The PDK used here is ASAP7 with modified .lib files: the timing, capacitance and power values were changed, while the .lef, .gds and wire RC files are unchanged. All results below are for the modified .lib, and differ from what the original PDK gives.

==> config.mk <==
export PLATFORM = asap7
export DESIGN_NAME = seq_shift_unit
export DESIGN_NICKNAME = d
export VERILOG_FILES = /design/src/rtl/seq_shift_unit.sv
export SDC_FILE = /design/constraint.sdc
export NUM_CORES = 1
export LEC_CHECK = 0
export BC_NLDM_LIB_FILES = /design/modified/asap7sc7p5t_AO_RVT_FF_nldm_211120.lib /design/modified/asap7sc7p5t_INVBUF_RVT_FF_nldm_220122.lib /design/modified/asap7sc7p5t_OA_RVT_FF_nldm_211120.lib /design/modified/asap7sc7p5t_SIMPLE_RVT_FF_nldm_211120.lib /design/modified/asap7sc7p5t_SEQ_RVT_FF_nldm_220123.lib
export BUFFER_PORTS_ARGS = -buffer_cell BUFx2_ASAP7_75t_R
export CORE_AREA = 1.2 1.2 13.4 10.6
export CORNER = BC
export DETAILED_ROUTE_END_ITERATION = 10
export DIE_AREA = 0 0 14.6 11.8
export GPL_ROUTABILITY_DRIVEN = 0
export HOLD_SLACK_MARGIN = 3.0
export MAX_ROUTING_LAYER = M5
export PLACE_DENSITY = 0.8
export SYNTH_ARGS = -nofsm -noshare
export SYNTH_HDL_FRONTEND = slang
export SYNTH_SLANG_ARGS = --single-unit
export TNS_END_PERCENT = 1
==> constraint.sdc <==
# times in ps, capacitances in fF
create_clock -name clk -period 670 [get_ports clk]
set_input_delay 134 -clock clk [delete_from_list [all_inputs] [get_ports clk]]
set_output_delay 134 -clock clk [all_outputs]
set_load 3 [all_outputs]
==> src/rtl/seq_shift_unit.sv <==
`default_nettype none
// ============================================================================
// Module   : seq_shift_unit
// Desc     : Multi-cycle 32-bit SHL/SHR/ROR/ROL unit with start/busy/done
//            handshake. Define SHIFT_STEP4_EN to move up to 4 positions/cycle.
// Revision : 1.0 - initial release
// ============================================================================
module seq_shift_unit #(
    parameter int WIDTH = 32,
    parameter int NW    = 5
) (
    input  logic             clk,
    input  logic             rst_n,
    input  logic             start_i,
    input  logic [1:0]       op_i,
    input  logic [WIDTH-1:0] src_i,
    input  logic [NW-1:0]    n_i,
    output logic             busy_o,
    output logic             done_o,
    output logic [WIDTH-1:0] result_o,
    output logic             carry_o
);

    localparam logic [1:0] c_st_idle = 2'd0;
    localparam logic [1:0] c_st_run  = 2'd1;
    localparam logic [1:0] c_st_done = 2'd2;

    localparam logic [1:0] c_op_shl = 2'b00;
    localparam logic [1:0] c_op_shr = 2'b01;
    localparam logic [1:0] c_op_ror = 2'b10;

    logic [1:0]       r_state;
    logic [WIDTH-1:0] r_acc;
    logic [1:0]       r_op;
    logic [NW-1:0]    r_cnt;
    logic             r_carry;

    logic [WIDTH-1:0] w_acc;
    logic             w_carry;
    logic [NW-1:0]    w_step;
    logic [NW-1:0]    w_cnt;

    // One-position move; returns {bit shifted out, new accumulator}.
    function automatic logic [WIDTH:0] shift1(input logic [WIDTH-1:0] acc,
                                              input logic [1:0] op);
        logic [WIDTH:0] res;
        case (op)
            c_op_shl: res = {acc[WIDTH-1], acc[WIDTH-2:0], 1'b0};
            c_op_shr: res = {acc[0], 1'b0, acc[WIDTH-1:1]};
            c_op_ror: res = {acc[0], acc[0], acc[WIDTH-1:1]};
            default:  res = {acc[WIDTH-1], acc[WIDTH-2:0], acc[WIDTH-1]};
        endcase
        return res;
    endfunction

    always_comb begin
        w_acc   = r_acc;
        w_carry = r_carry;
`ifdef SHIFT_STEP4_EN
        w_step = (r_cnt >= NW'(4)) ? NW'(4) : r_cnt;
        for (int i = 0; i < 4; i++) begin
            if (NW'(i) < w_step) begin
                {w_carry, w_acc} = shift1(w_acc, r_op);
            end
        end
`else
        w_step = NW'(1);
        {w_carry, w_acc} = shift1(r_acc, r_op);
`endif
        w_cnt = r_cnt - w_step;
    end

    always_ff @(posedge clk or negedge rst_n) begin
        if (!rst_n) begin
            r_state  <= c_st_idle;
            r_acc    <= '0;
            r_op     <= 2'b00;
            r_cnt    <= '0;
            r_carry  <= 1'b0;
            busy_o   <= 1'b0;
            done_o   <= 1'b0;
            result_o <= '0;
            carry_o  <= 1'b0;
        end else begin
            case (r_state)
                c_st_idle, c_st_done: begin
                    done_o <= 1'b0;
                    if (start_i) begin
                        r_acc   <= src_i;
                        r_op    <= op_i;
                        r_cnt   <= n_i;
                        r_carry <= 1'b0;
                        busy_o  <= 1'b1;
                        r_state <= c_st_run;
                    end else begin
                        r_state <= c_st_idle;
                    end
                end
                c_st_run: begin
                    if (r_cnt != '0) begin
                        r_acc   <= w_acc;
                        r_carry <= w_carry;
                        r_cnt   <= w_cnt;
                    end else begin
                        result_o <= r_acc;
                        carry_o  <= r_carry;
                        done_o   <= 1'b1;
                        busy_o   <= 1'b0;
                        r_state  <= c_st_done;
                    end
                end
                default: begin
                    busy_o  <= 1'b0;
                    done_o  <= 1'b0;
                    r_state <= c_st_idle;
                end
            endcase
        end
    end

endmodule
`default_nettype wire

==> asap7_excerpts/config.mk <==
# Excerpt of asap7/config.mk
# The design's config.mk overrides what is set with ?=.
export DONT_USE_CELLS          = *x1p*_ASAP7* *xp*_ASAP7*
export DONT_USE_CELLS          += SDF* ICG*
export MIN_ROUTING_LAYER       ?= M2
export MIN_CLK_ROUTING_LAYER   ?= M4
export MAX_ROUTING_LAYER       ?= M7
==> asap7_excerpts/tech.lef <==
# Excerpt of asap7/lef/asap7_tech_1x_201209.lef
LAYER M2
  TYPE ROUTING ;
  DIRECTION HORIZONTAL ;
  WIDTH 0.018 ;
  PITCH 0.045 0.036 ;
END M2
LAYER M3
  TYPE ROUTING ;
  DIRECTION VERTICAL ;
  PITCH 0.036 ;
  WIDTH 0.018 ;
END M3
LAYER M4
  TYPE ROUTING ;
  DIRECTION HORIZONTAL ;
  PITCH 0.048 ;
  WIDTH 0.024 ;
END M4
LAYER M5
  TYPE ROUTING ;
  DIRECTION VERTICAL ;
  PITCH 0.048 ;
  WIDTH 0.024 ;
END M5
LAYER M6
  TYPE ROUTING ;
  DIRECTION HORIZONTAL ;
  PITCH 0.064 ;
  WIDTH 0.032 ;
END M6
LAYER M7
  TYPE ROUTING ;
  DIRECTION VERTICAL ;
  PITCH 0.064 ;
  WIDTH 0.032 ;
  TYPE ROUTING ;
  DIRECTION VERTICAL ;
END M7
# Excerpt of asap7/lef/asap7sc7p5t_28_R_1x_220121a.lef
SITE asap7sc7p5t
  CLASS CORE ;
  SIZE 0.054 BY 0.270 ;
END asap7sc7p5t
==> asap7_excerpts/setRC.tcl <==
# Excerpt of asap7/setRC.tcl
# Resistance in kohm and capacitance in fF, per um of wire. Final timing uses extracted values instead.
set_layer_rc -layer M2 -resistance 4.62311E-02 -capacitance 1.84542E-01
set_layer_rc -layer M3 -resistance 3.63251E-02 -capacitance 1.53955E-01
set_layer_rc -layer M4 -resistance 2.03083E-02 -capacitance 1.89434E-01
set_layer_rc -layer M5 -resistance 1.93005E-02 -capacitance 1.71593E-01
set_layer_rc -layer M6 -resistance 1.18619E-02 -capacitance 1.76146E-01
set_layer_rc -layer M7 -resistance 1.25311E-02 -capacitance 1.47030E-01
set_wire_rc -signal -resistance 3.23151E-02 -capacitance 1.73323E-01
set_wire_rc -clock -resistance 5.13971E-02 -capacitance 1.44549E-01
==> asap7_excerpts/modified/cells.lib <==
/* modified .lib: these are not the original PDK's values */
/* Excerpt of the modified library that the flow read. Cells: for some kinds of gate, the type with
   the most instances after synthesis of run 1. Some cells of the worst setup path after synthesis
   of run 1 are included. Delay tables are given for some arcs of that path, cut to the rows and
   columns near its slews and loads. Of an arc's conditions, only those that set its delay on the
   path are kept. Further tables are examples, with their first few index points only. All files
   have the units and conditions of the first. Everything else is left out. */
/* /design/modified/asap7sc7p5t_AO_RVT_FF_nldm_211120.lib (modified) */
library (asap7sc7p5t_AO_RVT_FF_nldm_211120) {
  delay_model : table_lookup;
  capacitive_load_unit (1,ff);
  leakage_power_unit : "1pW";
  time_unit : "1ps";
  voltage_unit : "1V";
  input_threshold_pct_fall : 50;
  input_threshold_pct_rise : 50;
  nom_voltage : 0.77;
  output_threshold_pct_fall : 50;
  output_threshold_pct_rise : 50;
  slew_lower_threshold_pct_fall : 10;
  slew_lower_threshold_pct_rise : 10;
  slew_upper_threshold_pct_fall : 90;
  slew_upper_threshold_pct_rise : 90;
  lu_table_template (delay_template_7x7_x1) {
    variable_1 : input_net_transition;
    variable_2 : total_output_net_capacitance;
  }
  power_lut_template (power_template_7x7_x1) {
    variable_1 : input_transition_time;
    variable_2 : total_output_net_capacitance;
  }
  cell (AOI22x1_ASAP7_75t_R) {
    area : 0.1458;
    leakage_power () {
      value : 177.919;
    }
    pin (Y) {
      direction : output;
      function : "(!A1 * !B1) + (!A1 * !B2) + (!A2 * !B1) + (!A2 * !B2)";
      max_capacitance : 46.08;
      timing () {
        related_pin : "A1";
        timing_sense : negative_unate;
        timing_type : combinational;
        cell_rise (delay_template_7x7_x1) {
          index_1 ("5, 10");
          index_2 ("0.72, 1.44, 2.88");
          values ( \
            "8.75748, 10.6168, 14.2098", \
            "10.256, 12.1063, 15.7567" \
          );
        }
      }
      internal_power () {
        related_pin : "B2";
        when : "(!A1 * !A2 * B1)";
        rise_power (power_template_7x7_x1) {
          index_1 ("5, 10, 20");
          index_2 ("0.72, 1.44, 2.88");
          values ( \
            "0.512805, 0.51932, 0.52584", \
            "0.502517, 0.509217, 0.516708", \
            "0.495857, 0.499242, 0.507441" \
          );
        }
      }
    }
    pin (A1) {
      direction : input;
      capacitance : 1.46267;
      rise_capacitance : 1.46267;
      fall_capacitance : 1.44194;
    }
    pin (A2) {
      direction : input;
      capacitance : 1.62865;
      rise_capacitance : 1.62865;
      fall_capacitance : 1.62813;
    }
    pin (B1) {
      direction : input;
      capacitance : 1.34589;
      rise_capacitance : 1.345;
      fall_capacitance : 1.34589;
    }
    pin (B2) {
      direction : input;
      capacitance : 1.52324;
      rise_capacitance : 1.50542;
      fall_capacitance : 1.52324;
    }
  }
}
/* /design/modified/asap7sc7p5t_INVBUF_RVT_FF_nldm_220122.lib (modified) */
library (asap7sc7p5t_INVBUF_RVT_FF_nldm_211120) {
  lu_table_template (delay_template_7x7_x1) {
    variable_1 : input_net_transition;
    variable_2 : total_output_net_capacitance;
  }
  cell (BUFx2_ASAP7_75t_R) {
    area : 0.0729;
    leakage_power () {
      value : 73.062;
    }
    pin (Y) {
      direction : output;
      function : "A";
      max_capacitance : 92.16;
      timing () {
        related_pin : "A";
        timing_sense : positive_unate;
        timing_type : combinational;
        cell_rise (delay_template_7x7_x1) {
          index_1 ("5, 10");
          index_2 ("1.44, 2.88");
          values ( \
            "11.1647, 13.1768", \
            "12.5062, 14.5133" \
          );
        }
      }
    }
    pin (A) {
      direction : input;
      capacitance : 0.69245;
      rise_capacitance : 0.69245;
      fall_capacitance : 0.692047;
    }
  }
  cell (INVx1_ASAP7_75t_R) {
    area : 0.04374;
    leakage_power () {
      value : 39.1394;
    }
    pin (Y) {
      direction : output;
      function : "!A";
      max_capacitance : 46.08;
    }
    pin (A) {
      direction : input;
      capacitance : 0.717902;
      rise_capacitance : 0.717862;
      fall_capacitance : 0.717902;
    }
  }
  cell (INVx3_ASAP7_75t_R) {
    area : 0.0729;
    pin (Y) {
      direction : output;
      function : "!A";
      max_capacitance : 92.16;
      timing () {
        related_pin : "A";
        timing_sense : negative_unate;
        timing_type : combinational;
        cell_rise (delay_template_7x7_x1) {
          index_1 ("10, 20, 40, 80");
          index_2 ("1.44, 2.88, 5.76");
          values ( \
            "8.78289, 11.5178, 15.8258", \
            "11.4842, 15.0584, 20.7096", \
            "15.2197, 20.131, 27.7355", \
            "20.553, 27.0308, 37.3079" \
          );
        }
      }
    }
    pin (A) {
      direction : input;
      capacitance : 2.05742;
      rise_capacitance : 2.0566;
      fall_capacitance : 2.05742;
    }
  }
}
/* /design/modified/asap7sc7p5t_OA_RVT_FF_nldm_211120.lib (modified) */
library (asap7sc7p5t_OA_RVT_FF_nldm_211120) {
  lu_table_template (delay_template_7x7_x1) {
    variable_1 : input_net_transition;
    variable_2 : total_output_net_capacitance;
  }
  cell (OA21x2_ASAP7_75t_R) {
    area : 0.10206;
    leakage_power () {
      value : 85.243;
    }
    pin (Y) {
      direction : output;
      function : "(A1 * B) + (A2 * B)";
      max_capacitance : 92.16;
    }
    pin (A1) {
      direction : input;
      capacitance : 0.649275;
      rise_capacitance : 0.640626;
      fall_capacitance : 0.649275;
    }
    pin (A2) {
      direction : input;
      capacitance : 0.680915;
      rise_capacitance : 0.680915;
      fall_capacitance : 0.680842;
    }
    pin (B) {
      direction : input;
      capacitance : 0.668137;
      rise_capacitance : 0.668137;
      fall_capacitance : 0.660715;
    }
  }
  cell (OA222x2_ASAP7_75t_R) {
    area : 0.17496;
    pin (Y) {
      direction : output;
      function : "(A1 * B1 * C1) + (A1 * B1 * C2) + (A1 * B2 * C1) + (A1 * B2 * C2) + (A2 * B1 * C1) + (A2 * B1 * C2) + (A2 * B2 * C1) + (A2 * B2 * C2)";
      max_capacitance : 92.16;
      timing () {
        related_pin : "C1";
        timing_sense : positive_unate;
        timing_type : combinational;
        when : "(!A1 * A2 * !B1 * B2 * !C2)";
        cell_rise (delay_template_7x7_x1) {
          index_1 ("20, 40, 80");
          index_2 ("1.44, 2.88");
          values ( \
            "38.5063, 42.8098", \
            "41.6412, 45.9631", \
            "46.6357, 51.0854" \
          );
        }
      }
    }
    pin (A1) {
      direction : input;
      capacitance : 0.68549;
      rise_capacitance : 0.685286;
      fall_capacitance : 0.68549;
    }
    pin (A2) {
      direction : input;
      capacitance : 0.639829;
      rise_capacitance : 0.631557;
      fall_capacitance : 0.639829;
    }
    pin (B1) {
      direction : input;
      capacitance : 0.638534;
      rise_capacitance : 0.638534;
      fall_capacitance : 0.631328;
    }
    pin (B2) {
      direction : input;
      capacitance : 0.590709;
      rise_capacitance : 0.589288;
      fall_capacitance : 0.590709;
    }
    pin (C1) {
      direction : input;
      capacitance : 0.64222;
      rise_capacitance : 0.64222;
      fall_capacitance : 0.634688;
    }
    pin (C2) {
      direction : input;
      capacitance : 0.607161;
      rise_capacitance : 0.606089;
      fall_capacitance : 0.607161;
    }
  }
}
/* /design/modified/asap7sc7p5t_SIMPLE_RVT_FF_nldm_211120.lib (modified) */
library (asap7sc7p5t_SIMPLE_RVT_FF_nldm_250407) {
  lu_table_template (delay_template_7x7) {
    variable_1 : input_net_transition;
    variable_2 : total_output_net_capacitance;
  }
  power_lut_template (power_template_7x7) {
    variable_1 : input_transition_time;
    variable_2 : total_output_net_capacitance;
  }
  cell (AND2x2_ASAP7_75t_R) {
    area : 0.08748;
    cell_leakage_power : 131.601;
    leakage_power () {
      value : 131.601;
    }
    pin (Y) {
      direction : output;
      function : "(A * B)";
      max_capacitance : 92.16;
      timing () {
        related_pin : "A";
        timing_sense : positive_unate;
        timing_type : combinational;
        cell_rise (delay_template_7x7) {
          index_1 ("5, 10, 20");
          index_2 ("1.44, 2.88");
          values ( \
            "17.2986, 20.2606", \
            "18.4532, 21.4124", \
            "20.5138, 23.4887" \
          );
        }
      }
      internal_power () {
        related_pin : "B";
        rise_power (power_template_7x7) {
          index_1 ("5, 10");
          index_2 ("1.44, 2.88");
          values ( \
            "0.369583, 0.381925", \
            "0.363995, 0.374783" \
          );
        }
      }
    }
    pin (A) {
      direction : input;
      capacitance : 0.486353;
      rise_capacitance : 0.486353;
      fall_capacitance : 0.476643;
    }
    pin (B) {
      direction : input;
      capacitance : 0.496229;
      rise_capacitance : 0.49548;
      fall_capacitance : 0.496229;
    }
  }
  cell (NAND2x1_ASAP7_75t_R) {
    area : 0.08748;
    cell_leakage_power : 83.9762;
    leakage_power () {
      value : 83.9762;
    }
    pin (Y) {
      direction : output;
      function : "(!A) + (!B)";
      max_capacitance : 46.08;
      timing () {
        related_pin : "B";
        timing_sense : negative_unate;
        timing_type : combinational;
        cell_fall (delay_template_7x7) {
          index_1 ("5, 10");
          index_2 ("5.76, 11.52");
          values ( \
            "20.6373, 36.172", \
            "22.666, 38.2496" \
          );
        }
      }
    }
    pin (A) {
      direction : input;
      capacitance : 1.04661;
      rise_capacitance : 1.04661;
      fall_capacitance : 1.01395;
    }
    pin (B) {
      direction : input;
      capacitance : 1.04813;
      rise_capacitance : 1.04657;
      fall_capacitance : 1.04813;
    }
  }
  cell (NAND2x2_ASAP7_75t_R) {
    area : 0.1458;
    pin (Y) {
      direction : output;
      function : "(!A) + (!B)";
      max_capacitance : 92.16;
      timing () {
        related_pin : "A";
        timing_sense : negative_unate;
        timing_type : combinational;
        cell_rise (delay_template_7x7) {
          index_1 ("40, 80");
          index_2 ("2.88, 5.76");
          values ( \
            "26.1329, 33.3182", \
            "35.5767, 45.0224" \
          );
        }
        cell_fall (delay_template_7x7) {
          index_1 ("40, 80");
          index_2 ("5.76, 11.52");
          values ( \
            "20.6808, 30.0255", \
            "24.9563, 36.4449" \
          );
        }
      }
    }
    pin (A) {
      direction : input;
      capacitance : 2.03612;
      rise_capacitance : 2.03612;
      fall_capacitance : 1.9751;
    }
    pin (B) {
      direction : input;
      capacitance : 2.15511;
      rise_capacitance : 2.15141;
      fall_capacitance : 2.15511;
    }
  }
  cell (NOR2x1_ASAP7_75t_R) {
    area : 0.08748;
    cell_leakage_power : 69.2681;
    leakage_power () {
      value : 69.2681;
    }
    pin (Y) {
      direction : output;
      function : "(!A * !B)";
      max_capacitance : 46.08;
      timing () {
        related_pin : "A";
        timing_sense : negative_unate;
        timing_type : combinational;
        cell_rise (delay_template_7x7) {
          index_1 ("5, 10");
          index_2 ("0.72, 1.44, 2.88");
          values ( \
            "9.19834, 11.7593, 16.7682", \
            "10.8506, 13.4933, 18.5272" \
          );
        }
      }
    }
    pin (A) {
      direction : input;
      capacitance : 1.34001;
      rise_capacitance : 1.29488;
      fall_capacitance : 1.34001;
    }
    pin (B) {
      direction : input;
      capacitance : 1.35815;
      rise_capacitance : 1.35815;
      fall_capacitance : 1.35574;
    }
  }
  cell (OR3x1_ASAP7_75t_R) {
    area : 0.08748;
    cell_leakage_power : 65.526;
    leakage_power () {
      value : 65.526;
    }
    pin (Y) {
      direction : output;
      function : "(A) + (B) + (C)";
      max_capacitance : 46.08;
      timing () {
        related_pin : "A";
        timing_sense : positive_unate;
        timing_type : combinational;
        cell_rise (delay_template_7x7) {
          index_1 ("5, 10");
          index_2 ("0.72, 1.44, 2.88");
          values ( \
            "8.68741, 10.4975, 13.8902", \
            "9.91121, 11.7236, 15.1229" \
          );
        }
      }
    }
    pin (A) {
      direction : input;
      capacitance : 0.797508;
      rise_capacitance : 0.797508;
      fall_capacitance : 0.79601;
    }
    pin (B) {
      direction : input;
      capacitance : 0.748088;
      rise_capacitance : 0.733781;
      fall_capacitance : 0.748088;
    }
    pin (C) {
      direction : input;
      capacitance : 0.788447;
      rise_capacitance : 0.772459;
      fall_capacitance : 0.788447;
    }
  }
  cell (TIEHIx1_ASAP7_75t_R) {
    area : 0.04374;
    cell_leakage_power : 1.25403;
    leakage_power () {
      value : 1.25403;
    }
    pin (H) {
      direction : output;
      function : "1";
    }
  }
  cell (XNOR2x2_ASAP7_75t_R) {
    area : 0.16038;
    cell_leakage_power : 163.627;
    leakage_power () {
      value : 163.627;
    }
    pin (Y) {
      direction : output;
      function : "(A * B) + (!A * !B)";
      max_capacitance : 92.16;
      timing () {
        related_pin : "A";
        timing_sense : non_unate;
        timing_type : combinational;
        cell_rise (delay_template_7x7) {
          index_1 ("5, 10");
          index_2 ("1.44, 2.88, 5.76");
          values ( \
            "23.2235, 25.763, 30.3223", \
            "24.5176, 27.0631, 31.6178" \
          );
        }
      }
    }
    pin (A) {
      direction : input;
      capacitance : 1.20129;
      rise_capacitance : 1.19417;
      fall_capacitance : 1.20129;
    }
    pin (B) {
      direction : input;
      capacitance : 1.12592;
      rise_capacitance : 1.12592;
      fall_capacitance : 1.01922;
    }
  }
}
/* /design/modified/asap7sc7p5t_SEQ_RVT_FF_nldm_220123.lib (modified) */
library (asap7sc7p5t_SEQ_RVT_FF_nldm_220123) {
  lu_table_template (delay_template_7x7) {
    variable_1 : input_net_transition;
    variable_2 : total_output_net_capacitance;
  }
  power_lut_template (passive_power_template_7x1) {
    variable_1 : input_transition_time;
  }
  cell (DFFASRHQNx1_ASAP7_75t_R) {
    area : 0.37908;
    leakage_power () {
      value : 131.563;
    }
    pin (QN) {
      direction : output;
      function : "IQN";
      max_capacitance : 46.08;
      timing () {
        related_pin : "CLK";
        timing_sense : non_unate;
        timing_type : rising_edge;
        cell_rise (delay_template_7x7) {
          index_1 ("5, 10, 20");
          index_2 ("0.72, 1.44, 2.88");
          values ( \
            "47.2882, 51.809, 59.2709", \
            "49.2275, 53.7613, 61.2268", \
            "52.6935, 57.2278, 64.6926" \
          );
        }
      }
    }
    pin (CLK) {
      direction : input;
      capacitance : 0.427679;
      rise_capacitance : 0.427679;
      fall_capacitance : 0.427514;
      internal_power () {
        when : "(!D * !RESETN * !SETN * !QN)";
        rise_power (passive_power_template_7x1) {
          index_1 ("5, 10");
          values ( \
            "0.270945, 0.267025" \
          );
        }
      }
    }
    pin (D) {
      direction : input;
      capacitance : 0.529915;
      rise_capacitance : 0.529915;
      fall_capacitance : 0.527434;
    }
    pin (RESETN) {
      direction : input;
      capacitance : 0.682473;
      rise_capacitance : 0.682473;
      fall_capacitance : 0.680258;
    }
    pin (SETN) {
      direction : input;
      capacitance : 0.989791;
      rise_capacitance : 0.987793;
      fall_capacitance : 0.989791;
    }
    ff (IQN,IQNN) {
      clear : "!SETN";
      clocked_on : "CLK";
      next_state : "!D";
      preset : "!RESETN";
    }
  }
}
Results with the modified .lib:
======== The excerpt's cells in the synthesized netlist of run 1 ========
instances and area
  cell              number  area (um^2)
  DFFASRHQNx1       76      28.810
  INVx1             76      3.324
  AND2x2            62      5.424
  NAND2x1           40      3.499
  OA21x2            33      3.368
  OR3x1             32      2.799
  AOI22x1           30      4.374
  BUFx2             28      2.041
  XNOR2x2           3       0.481
  NAND2x2           2       0.292
  NOR2x1            2       0.175
  OA222x2           1       0.175
  INVx3             1       0.073
  TIEHIx1           1       0.044
  other types (13)  59      7.115
  total             446     61.994

======== Cell delays on the worst setup path before layout of run 1 ========
Ideal clock, no wire load.
start of the path
  path kind ............................... input to register
  arrival at the input port ............... 134.0 ps
arcs
  cell     pins     transitions   slew at the input (ps)  load capacitance (fF)  arc delay (ps)  output arrival (ps)
  NAND2x1  B to Y   rise to fall  0.0                     8.13                   25.0            159.0
  NAND2x2  A to Y   fall to rise  57.3                    5.49                   37.6            196.6
  NAND2x2  A to Y   rise to fall  43.3                    7.62                   24.1            220.7
  INVx3    A to Y   fall to rise  33.1                    4.07                   21.2            241.9
  OA222x2  C1 to Y  rise to rise  25.7                    0.53                   36.7            278.6
at the end point
  arrival ................................. 278.6 ps
  data required time ...................... 650.5 ps
  path slack .............................. 371.9 ps

Results with the modified .lib:
==> impl_metrics.env, run 1 <==
export IMPL_run_status="finished, final reports clean"
export IMPL_drc=0
export IMPL_maxCapViolCount=0
export IMPL_yosysWarnings=1
export IMPL_multi_input_area_um2=27.72
export IMPL_dp_hpwl_um=837.4
export IMPL_cpMaxStageDelayCell="NAND2x2"
export IMPL_antenna_cells=0
export IMPL_rr_worst_depth=5
export IMPL_grt_overflow_total=0
export IMPL_ir_drop_mv=3.538
export IMPL_htreeDepth=3
export IMPL_hold_class="flip-flop to flip-flop"
export IMPL_synth_top_area_frac=0.4647
export IMPL_area_growth_pct=17.85
export IMPL_worst_setup_path_type="input port to flip-flop"
export IMPL_cts_sinks=76
export IMPL_ant_nets=0
export IMPL_ys_async_sr_fraction=1.000
export IMPL_cts_buffers=9
export IMPL_synth_flop_cell="DFFASRHQNx1"
export IMPL_p_leak_nw=36.40
export IMPL_slew_headroom=0.02367
export IMPL_cp_cell_sequence="BUFx2 > NAND2x1 > NAND2x2 > NAND2x2 > INVx3 > OA222x2"
export IMPL_critPathLaunchType="input port"
export IMPL_fmax_mhz=2329
export IMPL_reg2reg_slack_ps=251
export IMPL_cts_setup_buffers=0
export IMPL_num_vias=4359
export IMPL_fin_cells=655
export IMPL_slew_viol_final=0
export IMPL_cp_arrival_ps=464
export IMPL_wl_per_cell_um=1.840
export IMPL_fin_crit_sh=0.6410
export IMPL_ys_seq_area_frac=0.4647
export IMPL_fillCellCount=629
export IMPL_rows=34
export IMPL_required_ps=704
export IMPL_crit_path_max_incr_delay_ps=114
export IMPL_cts_root_buf="BUFx4"
export IMPL_insertion_delay_ps=41
export IMPL_rsz0062_at_grt="false"
export IMPL_cp_max_fo=34
export IMPL_nets=624
export IMPL_yosysTopAreaCell="DFFASRHQNx1"
export IMPL_ios=77
export IMPL_whs_path_depth=1
export IMPL_synthesis_area_um2=61.99
export IMPL_register_area_um2=28.81
export IMPL_grt_pass1_wl_mm=1.926
export IMPL_synth_avg_cell_area_um2=0.1390
export IMPL_ys_ff_latch=76
export IMPL_clkTransAtPathRegs_ps=14
export IMPL_tightest_slew_ps=312.4
export IMPL_end_kind="flip-flop"
export IMPL_cellPowerDensity_nw_per_um2=14930
export IMPL_setup_tns_ps=0
export IMPL_layout_min_cycle_time_ps=429.5
export IMPL_final_setup_viol_count=0
export IMPL_clock_skew_ps=2.748
export IMPL_final_layout_size_suffix_gt1_frac=0.3952
export IMPL_grt_pass1_vias=3993
export IMPL_chipWidth_um=14.60
export IMPL_synthDistinctLibCells=27
export IMPL_coreArea_um2=111.5
export IMPL_clk_path_buf_depth=2
export IMPL_vias_per_cell=6.655
export IMPL_dieArea_um2=172.3
export IMPL_dp_cells=639
export IMPL_synthCells=446
export IMPL_final_hold_violation_count=0
export IMPL_grt_max_degree=77
export IMPL_ys_top_cells_by_count="76 x DFFASRHQNx1, 76 x INVx1, 62 x AND2x2"
export IMPL_drt_iter0_drc=66
export IMPL_cts_tree="done"
export IMPL_dr_pass1_iters=4
export IMPL_final_area_um2=73.06
export IMPL_initial_core_util=0.5558
export IMPL_port_buffers=76
export IMPL_die_h_um=11.80
export IMPL_place_area_um2=70.95
export IMPL_postCtsHoldBufs=0
export IMPL_track_usage=0.1129
export IMPL_synth_area_leaders="DFFASRHQNx1 46%, AND2x2 8.7%, AOI22x1 7.1%"
export IMPL_crit_top_cell="NAND2x2"
export IMPL_drt_total_wl_mm=1.205
export IMPL_ctsResizeCount=0
[registers in the layout, indices dropped and copies added (netlist names)]
register and cells:
r_cnt 5, done_o 1, carry_o 1, r_state 1, r_carry 1, busy_o 1, result_o 32, r_op 2
r_acc 32
[per-layer routing]
layer,global-route usage,wire length (um),part of all wire,up-vias
M7,-,0,0,-
M6,-,0,0,0
M5,0.02475,41,0.034,0
M4,0.03260,117,0.097,51
M3,0.1684,571,0.47,238
M2,0.1995,475,0.39,2404
M1,-,-,-,1666
[cell type report]
class	count	area share
tie	76	0.04550
sequential	76	0.3943
inverter	77	0.04650
tap	68	0.02714
clock buffer	16	0.02894
timing repair buffer	78	0.07823
multi-input combinational	264	0.3794
[final timing paths]
kind                                       endpoint                    from
hold reg to reg                  busy_o$_DFFE_PN0P_      busy_o$_DFFE_PN0P_
setup / recovery               r_cnt[2]$_DFFE_PN0P_                 start_i
setup reg to reg               r_cnt[2]$_DFFE_PN0P_  r_state[0]$_DFFE_PN0P_
min in group asynchronous  result_o[22]$_DFFE_PN0P_                   rst_n
hold / removal                   busy_o$_DFFE_PN0P_      busy_o$_DFFE_PN0P_
max in group asynchronous  result_o[31]$_DFFE_PN0P_                   rst_n
[where the power goes]
| group | internal [mW] | switching, mW |
|---|---|---|
| sequential | 0.256 | 0.0895 |
| clock | 0.0577 | 0.0557 |
| combinational | 0.292 | 0.340 |
| total | 0.606 | 0.485 |
[through the flow]
| step | setup WS [ps] | utilization | total power [mW] | hold WS, ps |
|---|---|---|---|---|
| finish | 240.5 | 0.6550 | 1.091 | 53.52 |
| CTS | 250.8 | 0.6550 | 1.091 | 53.33 |
| global route | 236.0 | 0.6550 | 1.131 | 56.01 |
| global placement | 213.6 | 0.6361 | 0.9669 | 52.32 |
| detailed placement | 208.6 | 0.6361 | 0.9779 | 52.52 |
| floorplan | 371.9 | - | 0.8881 | 50.13 |
[kinds of logic after synthesis]
family	count (synthesis)	share of synthesized area
buffers and inverters	105	0.08772
XOR/XNOR	4	0.01035
AND/OR/NAND/NOR	149	0.2164
AO/OA/AOI/OAI	111	0.2201
other	1	0.0007056
flip-flops	76	0.4647
[cell usage in the layout (no fill, tap or decap), drive strengths merged, types with 2 or more instances in the layout]
| cell | count |
|---|---|
| BUF | 94 |
| INV | 77 |
| DFFASRHQN | 76 |
| TIEHI | 76 |
| AND2 | 62 |
| NAND2 | 42 |
| OA21 | 33 |
| OR3 | 32 |
| OA211 | 31 |
| AOI22 | 30 |
| AND3 | 6 |
| AO21 | 5 |
| AND4 | 4 |
| XNOR2 | 3 |
| AOI21 | 3 |
| AOI211 | 2 |
| OAI22 | 2 |
| NOR2 | 2 |
[worst max-delay path: cells and delay by family]
kind	cells	cell delay, ps
compound gates	1	51
simple gates	3	210
buf+inv	2	49
Power figures use the tool's default switching activity.
==> run 2, diff against run 1 <==
--- a/config.mk
+++ b/config.mk
@@ -5,16 +5,17 @@
 export SDC_FILE = /design/constraint.sdc
 export NUM_CORES = 1
 export LEC_CHECK = 0
+export ABC_AREA = 1
 export BC_NLDM_LIB_FILES = /design/modified/asap7sc7p5t_AO_RVT_FF_nldm_211120.lib /design/modified/asap7sc7p5t_INVBUF_RVT_FF_nldm_220122.lib /design/modified/asap7sc7p5t_OA_RVT_FF_nldm_211120.lib /design/modified/asap7sc7p5t_SIMPLE_RVT_FF_nldm_211120.lib /design/modified/asap7sc7p5t_SEQ_RVT_FF_nldm_220123.lib
 export BUFFER_PORTS_ARGS = -buffer_cell BUFx2_ASAP7_75t_R
-export CORE_AREA = 1.2 1.2 13.4 10.6
+export CORE_AREA = 1.2 1.2 14.5 11.4
 export CORNER = BC
 export DETAILED_ROUTE_END_ITERATION = 10
-export DIE_AREA = 0 0 14.6 11.8
+export DIE_AREA = 0 0 15.7 12.6
 export GPL_ROUTABILITY_DRIVEN = 0
 export HOLD_SLACK_MARGIN = 3.0
 export MAX_ROUTING_LAYER = M5
-export PLACE_DENSITY = 0.8
+export PLACE_DENSITY = 0.79
 export SYNTH_ARGS = -nofsm -noshare
 export SYNTH_HDL_FRONTEND = slang
 export SYNTH_SLANG_ARGS = --single-unit
==> constraint.sdc (replaced) <==
# times in ps, capacitances in fF
create_clock -name clk -period 410 [get_ports clk]
set_input_delay 82 -clock clk [delete_from_list [all_inputs] [get_ports clk]]
set_output_delay 82 -clock clk [all_outputs]
set_load 3 [all_outputs]
Results with the modified .lib:
==> run 2 against run 1 <==
  * First-iteration DRC count grew 27%
  * Wire length rose by 13%
  * Non-clock buffer count grew 4
  * Global-route usage increased by 0.21 points
  * Sequential cell count is the same
  * Worst hold slack lost 6.7 ps
  * Die area rose by 15%
  * Synthesized cell count grew 28%
  * Count of clock-buffer cells in the layout unchanged
  * Final area is 15% higher
  * Clock power grew 48%
  * Largest power group unchanged
  * Highest routed layer unchanged
==> impl_metrics.env, run 2 <==
export IMPL_run_status="finished, final reports clean"
export IMPL_hold_class="input port to flip-flop"
export IMPL_cpMaxStageDelayCell="DFFASRHQNx1"
export IMPL_cts_setup_buffers=0
export IMPL_grt_pass1_wl_mm=2.309
export IMPL_rows=37
export IMPL_nets=745
export IMPL_coreArea_um2=132.2
export IMPL_synthDistinctLibCells=23
export IMPL_layout_commonest_cell="NAND2x1"
export IMPL_rsz0062_at_grt="false"
export IMPL_p_leak_nw=47.08
export IMPL_slew_viol_final=0
export IMPL_wl_per_cell_um=1.743
export IMPL_setup_tns_ps=0
export IMPL_p_total_mw=2.177
export IMPL_port_buffers=76
export IMPL_tightest_slew_ps=213.3
export IMPL_synth_top_area_frac=0.3905
export IMPL_synthesis_area_um2=73.78
export IMPL_drc=0
export IMPL_clk_path_buf_depth=2
export IMPL_dieArea_um2=197.8
export IMPL_clock_skew_ps=2.692
export IMPL_yosysWarnings=1
export IMPL_fin_crit_sh=0.6822
export IMPL_required_ps=433
export IMPL_ir_drop_mv=11.43
export IMPL_grt_pass1_vias=4900
export IMPL_drt_total_wl_mm=1.363
export IMPL_register_area_um2=28.81
export IMPL_postCtsHoldBufs=0
export IMPL_reg2reg_slack_ps=130
export IMPL_cts_buffers=9
export IMPL_dp_slack_ps=137.3
export IMPL_dp_hpwl_um=953.5
export IMPL_htreeDepth=3
export IMPL_cts_tree="done"
export IMPL_antenna_cells=0
export IMPL_synth_avg_cell_area_um2=0.1297
export IMPL_yosys_cell_count_top_type="NAND2x1"
export IMPL_layout_min_cycle_time_ps=279.7
export IMPL_drt_iter0_drc=84
export IMPL_crit_path_max_incr_delay_ps=79
export IMPL_end_kind="flip-flop"
export IMPL_synthCells=569
export IMPL_initial_core_util=0.5582
export IMPL_cts_root_buf="BUFx4"
export IMPL_ys_top_cells_by_count="108 x NAND2x1, 77 x INVx1, 76 x DFFASRHQNx1"
export IMPL_final_cell_mix="108 x NAND2x1, 77 x INVx1, 76 x DFFASRHQNx1, 76 x TIEHIx1, 76 x BUFx2"
export IMPL_final_setup_worst_slack_ps=130.3
export IMPL_final_util=0.6361
export IMPL_critPathLaunchType="flip-flop"
export IMPL_final_layout_size_suffix_gt1_frac=0.3037
export IMPL_chipWidth_um=15.70
export IMPL_synth_flop_cell="DFFASRHQNx1"
export IMPL_grt_max_degree=77
export IMPL_slew_headroom=0.3335
export IMPL_ys_seq_area_frac=0.3905
export IMPL_ys_ff_latch=76
export IMPL_area_growth_pct=13.95
export IMPL_num_vias=4977
export IMPL_ys_async_sr_fraction=1.000
export IMPL_cp_max_fo=67
export IMPL_cellPowerDensity_nw_per_um2=25890
export IMPL_cts_sinks=76
export IMPL_dr_pass1_iters=3
export IMPL_fillCellCount=752
export IMPL_insertion_delay_ps=42
export IMPL_synth_area_leaders="DFFASRHQNx1 39%, NAND2x1 13%, AOI21x1 11%"
export IMPL_multi_input_area_um2=38.16
export IMPL_maxCapViolCount=0
export IMPL_grt_overflow_total=0
export IMPL_cp_cell_sequence="INVx3 > NAND2x2 > BUFx6f > AND2x2 > AOI21x1 > OR2x2 > NAND2x1"
export IMPL_top_regs="r_acc (32), result_o (32), r_cnt (5)"
export IMPL_die_h_um=12.60
export IMPL_cp_arrival_ps=303
export IMPL_yosysTopAreaCell="DFFASRHQNx1"
export IMPL_ctsResizeCount=0
export IMPL_vias_per_cell=6.364
export IMPL_ant_nets=0
export IMPL_final_setup_viol_count=0
export IMPL_track_usage=0.1150
export IMPL_ios=77
export IMPL_fmax_mhz=3575
export IMPL_final_hold_violation_count=0
export IMPL_clkTransAtPathRegs_ps=14
export IMPL_worst_setup_path_type="flip-flop to flip-flop"
[run 2: cell count changes after synthesis, sizes merged, moves of 30 or more]
cell	previous run	this run
AOI21	3	72
NAND2	42	151
OA21	33	0
AO21	5	75
AOI22	30	0
OR3	32	1
OR2	0	32
OA211	31	0
[run 2: path summary, 6_finish.rpt]
path | from | end | cells after the start
hold / removal | op_i[1] | r_op[1]$_DFFE_PN0P_ | 2
max in group asynchronous | rst_n | result_o[23]$_DFFE_PN0P_ | 1
min in group asynchronous | rst_n | result_o[5]$_DFFE_PN0P_ | 1
hold reg to reg | result_o[10]$_DFFE_PN0P_ | result_o[10]$_DFFE_PN0P_ | 2
setup reg to reg | r_state[0]$_DFFE_PN0P_ | r_acc[6]$_DFFE_PN0P_ | 7
setup / recovery | r_state[0]$_DFFE_PN0P_ | r_acc[6]$_DFFE_PN0P_ | 7
[run 2: where the power goes]
group	switching, mW	internal [mW]
clock	0.0907	0.0765
combinational	0.969	0.539
sequential	0.120	0.381
total	1.18	0.996
[run 2: final cells by class]
class / count / area share
multi-input cells: 379 / 0.4539
flip-flops and latches: 76 / 0.3427
inverters: 79 / 0.04197
repair buffers: 82 / 0.07423
tie cells: 76 / 0.03954
clock buffers: 16 / 0.02203
well taps: 74 / 0.02567
[run 2: stage by stage]
| stage | hold WS, ps | area (um^2) | std cells |
|---|---|---|---|
| after floorplan | 55.40 | 77.06 | 644 |
| after global placement | 56.66 | 82.22 | 766 |
| after detailed placement | 56.93 | 82.22 | 766 |
| after CTS | 45.73 | 84.07 | 782 |
| after global routing | 43.75 | 84.07 | 782 |
| final | 46.84 | 84.07 | 782 |
[run 2: kinds of logic after synthesis]
logic type,synth area share
other,0.0005929
flip-flops,0.3905
AND/OR/NAND/NOR,0.3063
buffers and inverters,0.09170
XOR/XNOR,0.006522
AO/OA/AOI/OAI,0.2043
[run 2: worst max-delay path: cells and delay by family (launching register included)]
kind	cells	cell delay, ps
compound gates	1	8
buf+inv	2	57
simple gates	4	82
flops	1	79
[run 2: per-layer routing]
metal	track usage	up-vias	routed length (um)
M1	-	1940	-
M5	0.02278	0	38
M6	-	0	0
M7	-	-	0
M4	0.03201	42	145
M3	0.1658	272	644
M2	0.2133	2723	535
==> run 3, diff against run 2 <==
==> config.mk (replaced) <==
export PLATFORM = asap7
export DESIGN_NAME = seq_shift_unit
export DESIGN_NICKNAME = d
export VERILOG_FILES = /design/src/rtl/seq_shift_unit.sv
export SDC_FILE = /design/constraint.sdc
export NUM_CORES = 1
export LEC_CHECK = 0
export ABC_AREA = 0
export BC_NLDM_LIB_FILES = /design/modified/asap7sc7p5t_AO_RVT_FF_nldm_211120.lib /design/modified/asap7sc7p5t_INVBUF_RVT_FF_nldm_220122.lib /design/modified/asap7sc7p5t_OA_RVT_FF_nldm_211120.lib /design/modified/asap7sc7p5t_SIMPLE_RVT_FF_nldm_211120.lib /design/modified/asap7sc7p5t_SEQ_RVT_FF_nldm_220123.lib
export BUFFER_PORTS_ARGS = -buffer_cell BUFx2_ASAP7_75t_R
export CORE_AREA = 1.2 1.2 13.4 10.6
export CORNER = BC
export DETAILED_ROUTE_END_ITERATION = 10
export DIE_AREA = 0 0 14.6 11.8
export GPL_ROUTABILITY_DRIVEN = 0
export HOLD_SLACK_MARGIN = 3.0
export MAX_ROUTING_LAYER = M5
export PLACE_DENSITY = 0.8
export SYNTH_ARGS = -nofsm -noshare
export SYNTH_HDL_FRONTEND = slang
export SYNTH_SLANG_ARGS = --single-unit
export TNS_END_PERCENT = 1
==> constraint.sdc (replaced) <==
# times in ps, capacitances in fF
create_clock -name clk -period 270 [get_ports clk]
set_input_delay 54 -clock clk [delete_from_list [all_inputs] [get_ports clk]]
set_output_delay 54 -clock clk [all_outputs]
set_load 3 [all_outputs]
Results with the modified .lib:
==> run 3 against run 2 <==
  * Critical path depth shrank 2
  * First-iteration DRC count grew 20%
  * Sequential cell count is the same
  * Wire length shrank 11%
  * Critical endpoint is now result_o[16]$_DFFE_PN0P_
  * Largest power group unchanged
  * Highest routed layer unchanged
==> impl_metrics.env, run 3 (synthesis gave the netlist of run 1 again) <==
export IMPL_run_status="finished, final reports clean"
export IMPL_ios=77
export IMPL_vias_per_cell=6.615
export IMPL_grt_pass1_wl_mm=2.014
export IMPL_cts_sinks=76
export IMPL_clock_skew_ps=2.636
export IMPL_layout_min_cycle_time_ps=249.4
export IMPL_fin_cells=665
export IMPL_htreeDepth=3
export IMPL_rsz0062_at_grt="false"
export IMPL_cts_setup_buffers=0
export IMPL_area_growth_pct=18.89
export IMPL_dr_pass1_iters=3
export IMPL_worst_setup_path_type="flip-flop to flip-flop"
export IMPL_dieArea_um2=172.3
export IMPL_slew_headroom=0.6611
export IMPL_cts_tree="done"
export IMPL_maxCapViolCount=0
export IMPL_layout_commonest_cell="BUFx2"
export IMPL_end_kind="flip-flop"
export IMPL_final_hold_violation_count=0
export IMPL_clkTransAtPathRegs_ps=14
export IMPL_cellPowerDensity_nw_per_um2=36070
export IMPL_rr_startpoint="r_cnt[3]$_DFFE_PN0P_"
export IMPL_num_vias=4399
export IMPL_initial_core_util=0.5558
export IMPL_drt_total_wl_mm=1.212
export IMPL_rr_worst_depth=5
export IMPL_grt_max_degree=43
export IMPL_r2r_end="result_o[16]$_DFFE_PN0P_"
export IMPL_hold_class="input port to async pin"
export IMPL_fmax_mhz=4010
export IMPL_required_ps=293
export IMPL_cp_max_fo=41
export IMPL_track_usage=0.1171
export IMPL_grt_pass1_vias=4247
export IMPL_wl_per_cell_um=1.823
export IMPL_dp_hpwl_um=852.4
export IMPL_p_total_mw=2.658
export IMPL_final_cell_mix="77 x BUFx2, 76 x INVx1, 76 x DFFASRHQNx1, 76 x TIEHIx1, 62 x AND2x2"
export IMPL_slew_viol_final=0
export IMPL_cp_arrival_ps=273
export IMPL_setup_tns_ps=0
export IMPL_reg2reg_slack_ps=21
export IMPL_postCtsHoldBufs=0
export IMPL_port_buffers=76
export IMPL_insertion_delay_ps=41
export IMPL_ant_nets=0
export IMPL_rows=34
export IMPL_final_setup_viol_count=0
export IMPL_tightest_slew_ps=108.4
export IMPL_coreArea_um2=111.5
export IMPL_top_regs="r_acc (32), result_o (32), r_cnt (5)"
export IMPL_ctsResizeCount=0
export IMPL_fin_crit_sh=0.9236
export IMPL_cts_buffers=9
export IMPL_die_h_um=11.80
export IMPL_drt_iter0_drc=101
export IMPL_antenna_cells=0
export IMPL_p_leak_nw=37.04
export IMPL_clk_path_buf_depth=2
export IMPL_ir_drop_mv=8.535
export IMPL_nets=634
export IMPL_grt_overflow_total=0
export IMPL_critPathLaunchType="flip-flop"
export IMPL_dp_cells=649
export IMPL_drc=0
export IMPL_chipWidth_um=14.60
export IMPL_cts_root_buf="BUFx4"
export IMPL_final_layout_size_suffix_gt1_frac=0.4054
[run 3: final cells by class]
cell class | instances | area, um^2
fillers | 591 | 37.84
clock inverters | 1 | 0.07290
tie cells | 76 | 3.324
well taps | 68 | 1.983
clock buffers | 15 | 1.575
multi-input cells | 264 | 27.72
inverters | 77 | 3.397
flip-flops and latches | 76 | 28.81
repair buffers | 88 | 6.823
[run 3: metal layers]
metal / global-route usage / wire length, um / up-vias
M4: 0.02984 / 132 / 47
M2: 0.2098 / 458 / 2388
M5: 0.02671 / 46 / 0
M7: - / 0 / -
M3: 0.1745 / 575 / 278
M1: - / - / 1686
M6: - / 0 / 0
[run 3: how the worst max path moves through the flow]
stage	cells after the start	from	end
floorplan	6	r_state[0]$_DFFE_PN0P_	r_acc[27]$_DFFE_PN0P_
global placement	5	r_cnt[3]$_DFFE_PN0P_	r_acc[13]$_DFFE_PN0P_
detailed placement	5	r_cnt[3]$_DFFE_PN0P_	r_acc[18]$_DFFE_PN0P_
CTS	5	r_cnt[1]$_DFFE_PN0P_	r_acc[10]$_DFFE_PN0P_
global route	5	r_cnt[1]$_DFFE_PN0P_	r_acc[10]$_DFFE_PN0P_
finish	5	r_cnt[3]$_DFFE_PN0P_	result_o[16]$_DFFE_PN0P_
[run 3: per-stage QoR]
stage	area (um^2)	setup WS [ps]	util	hold slack (ps)
global route	73.70	17.20	0.6608	19.60
global placement	72.05	33.41	0.6460	54.01
CTS	73.70	27.17	0.6608	20.15
detailed placement	72.05	30.42	0.6460	54.38
floorplan	65.27	22.98	-	32.36
finish	73.70	20.63	0.6608	19.41
[run 3: worst max-delay path, stage by stage (launching register included)]
cell         delay, ps
DFFASRHQNx1         70
AND5x2              46
AND3x2              24
BUFx6f              16
NAND2x1             25
OA21x2              26
[run 3: power breakdown]
group / internal (mW) / switching, mW
combinational: 0.725 / 0.855
sequential: 0.633 / 0.213
clock: 0.0951 / 0.137
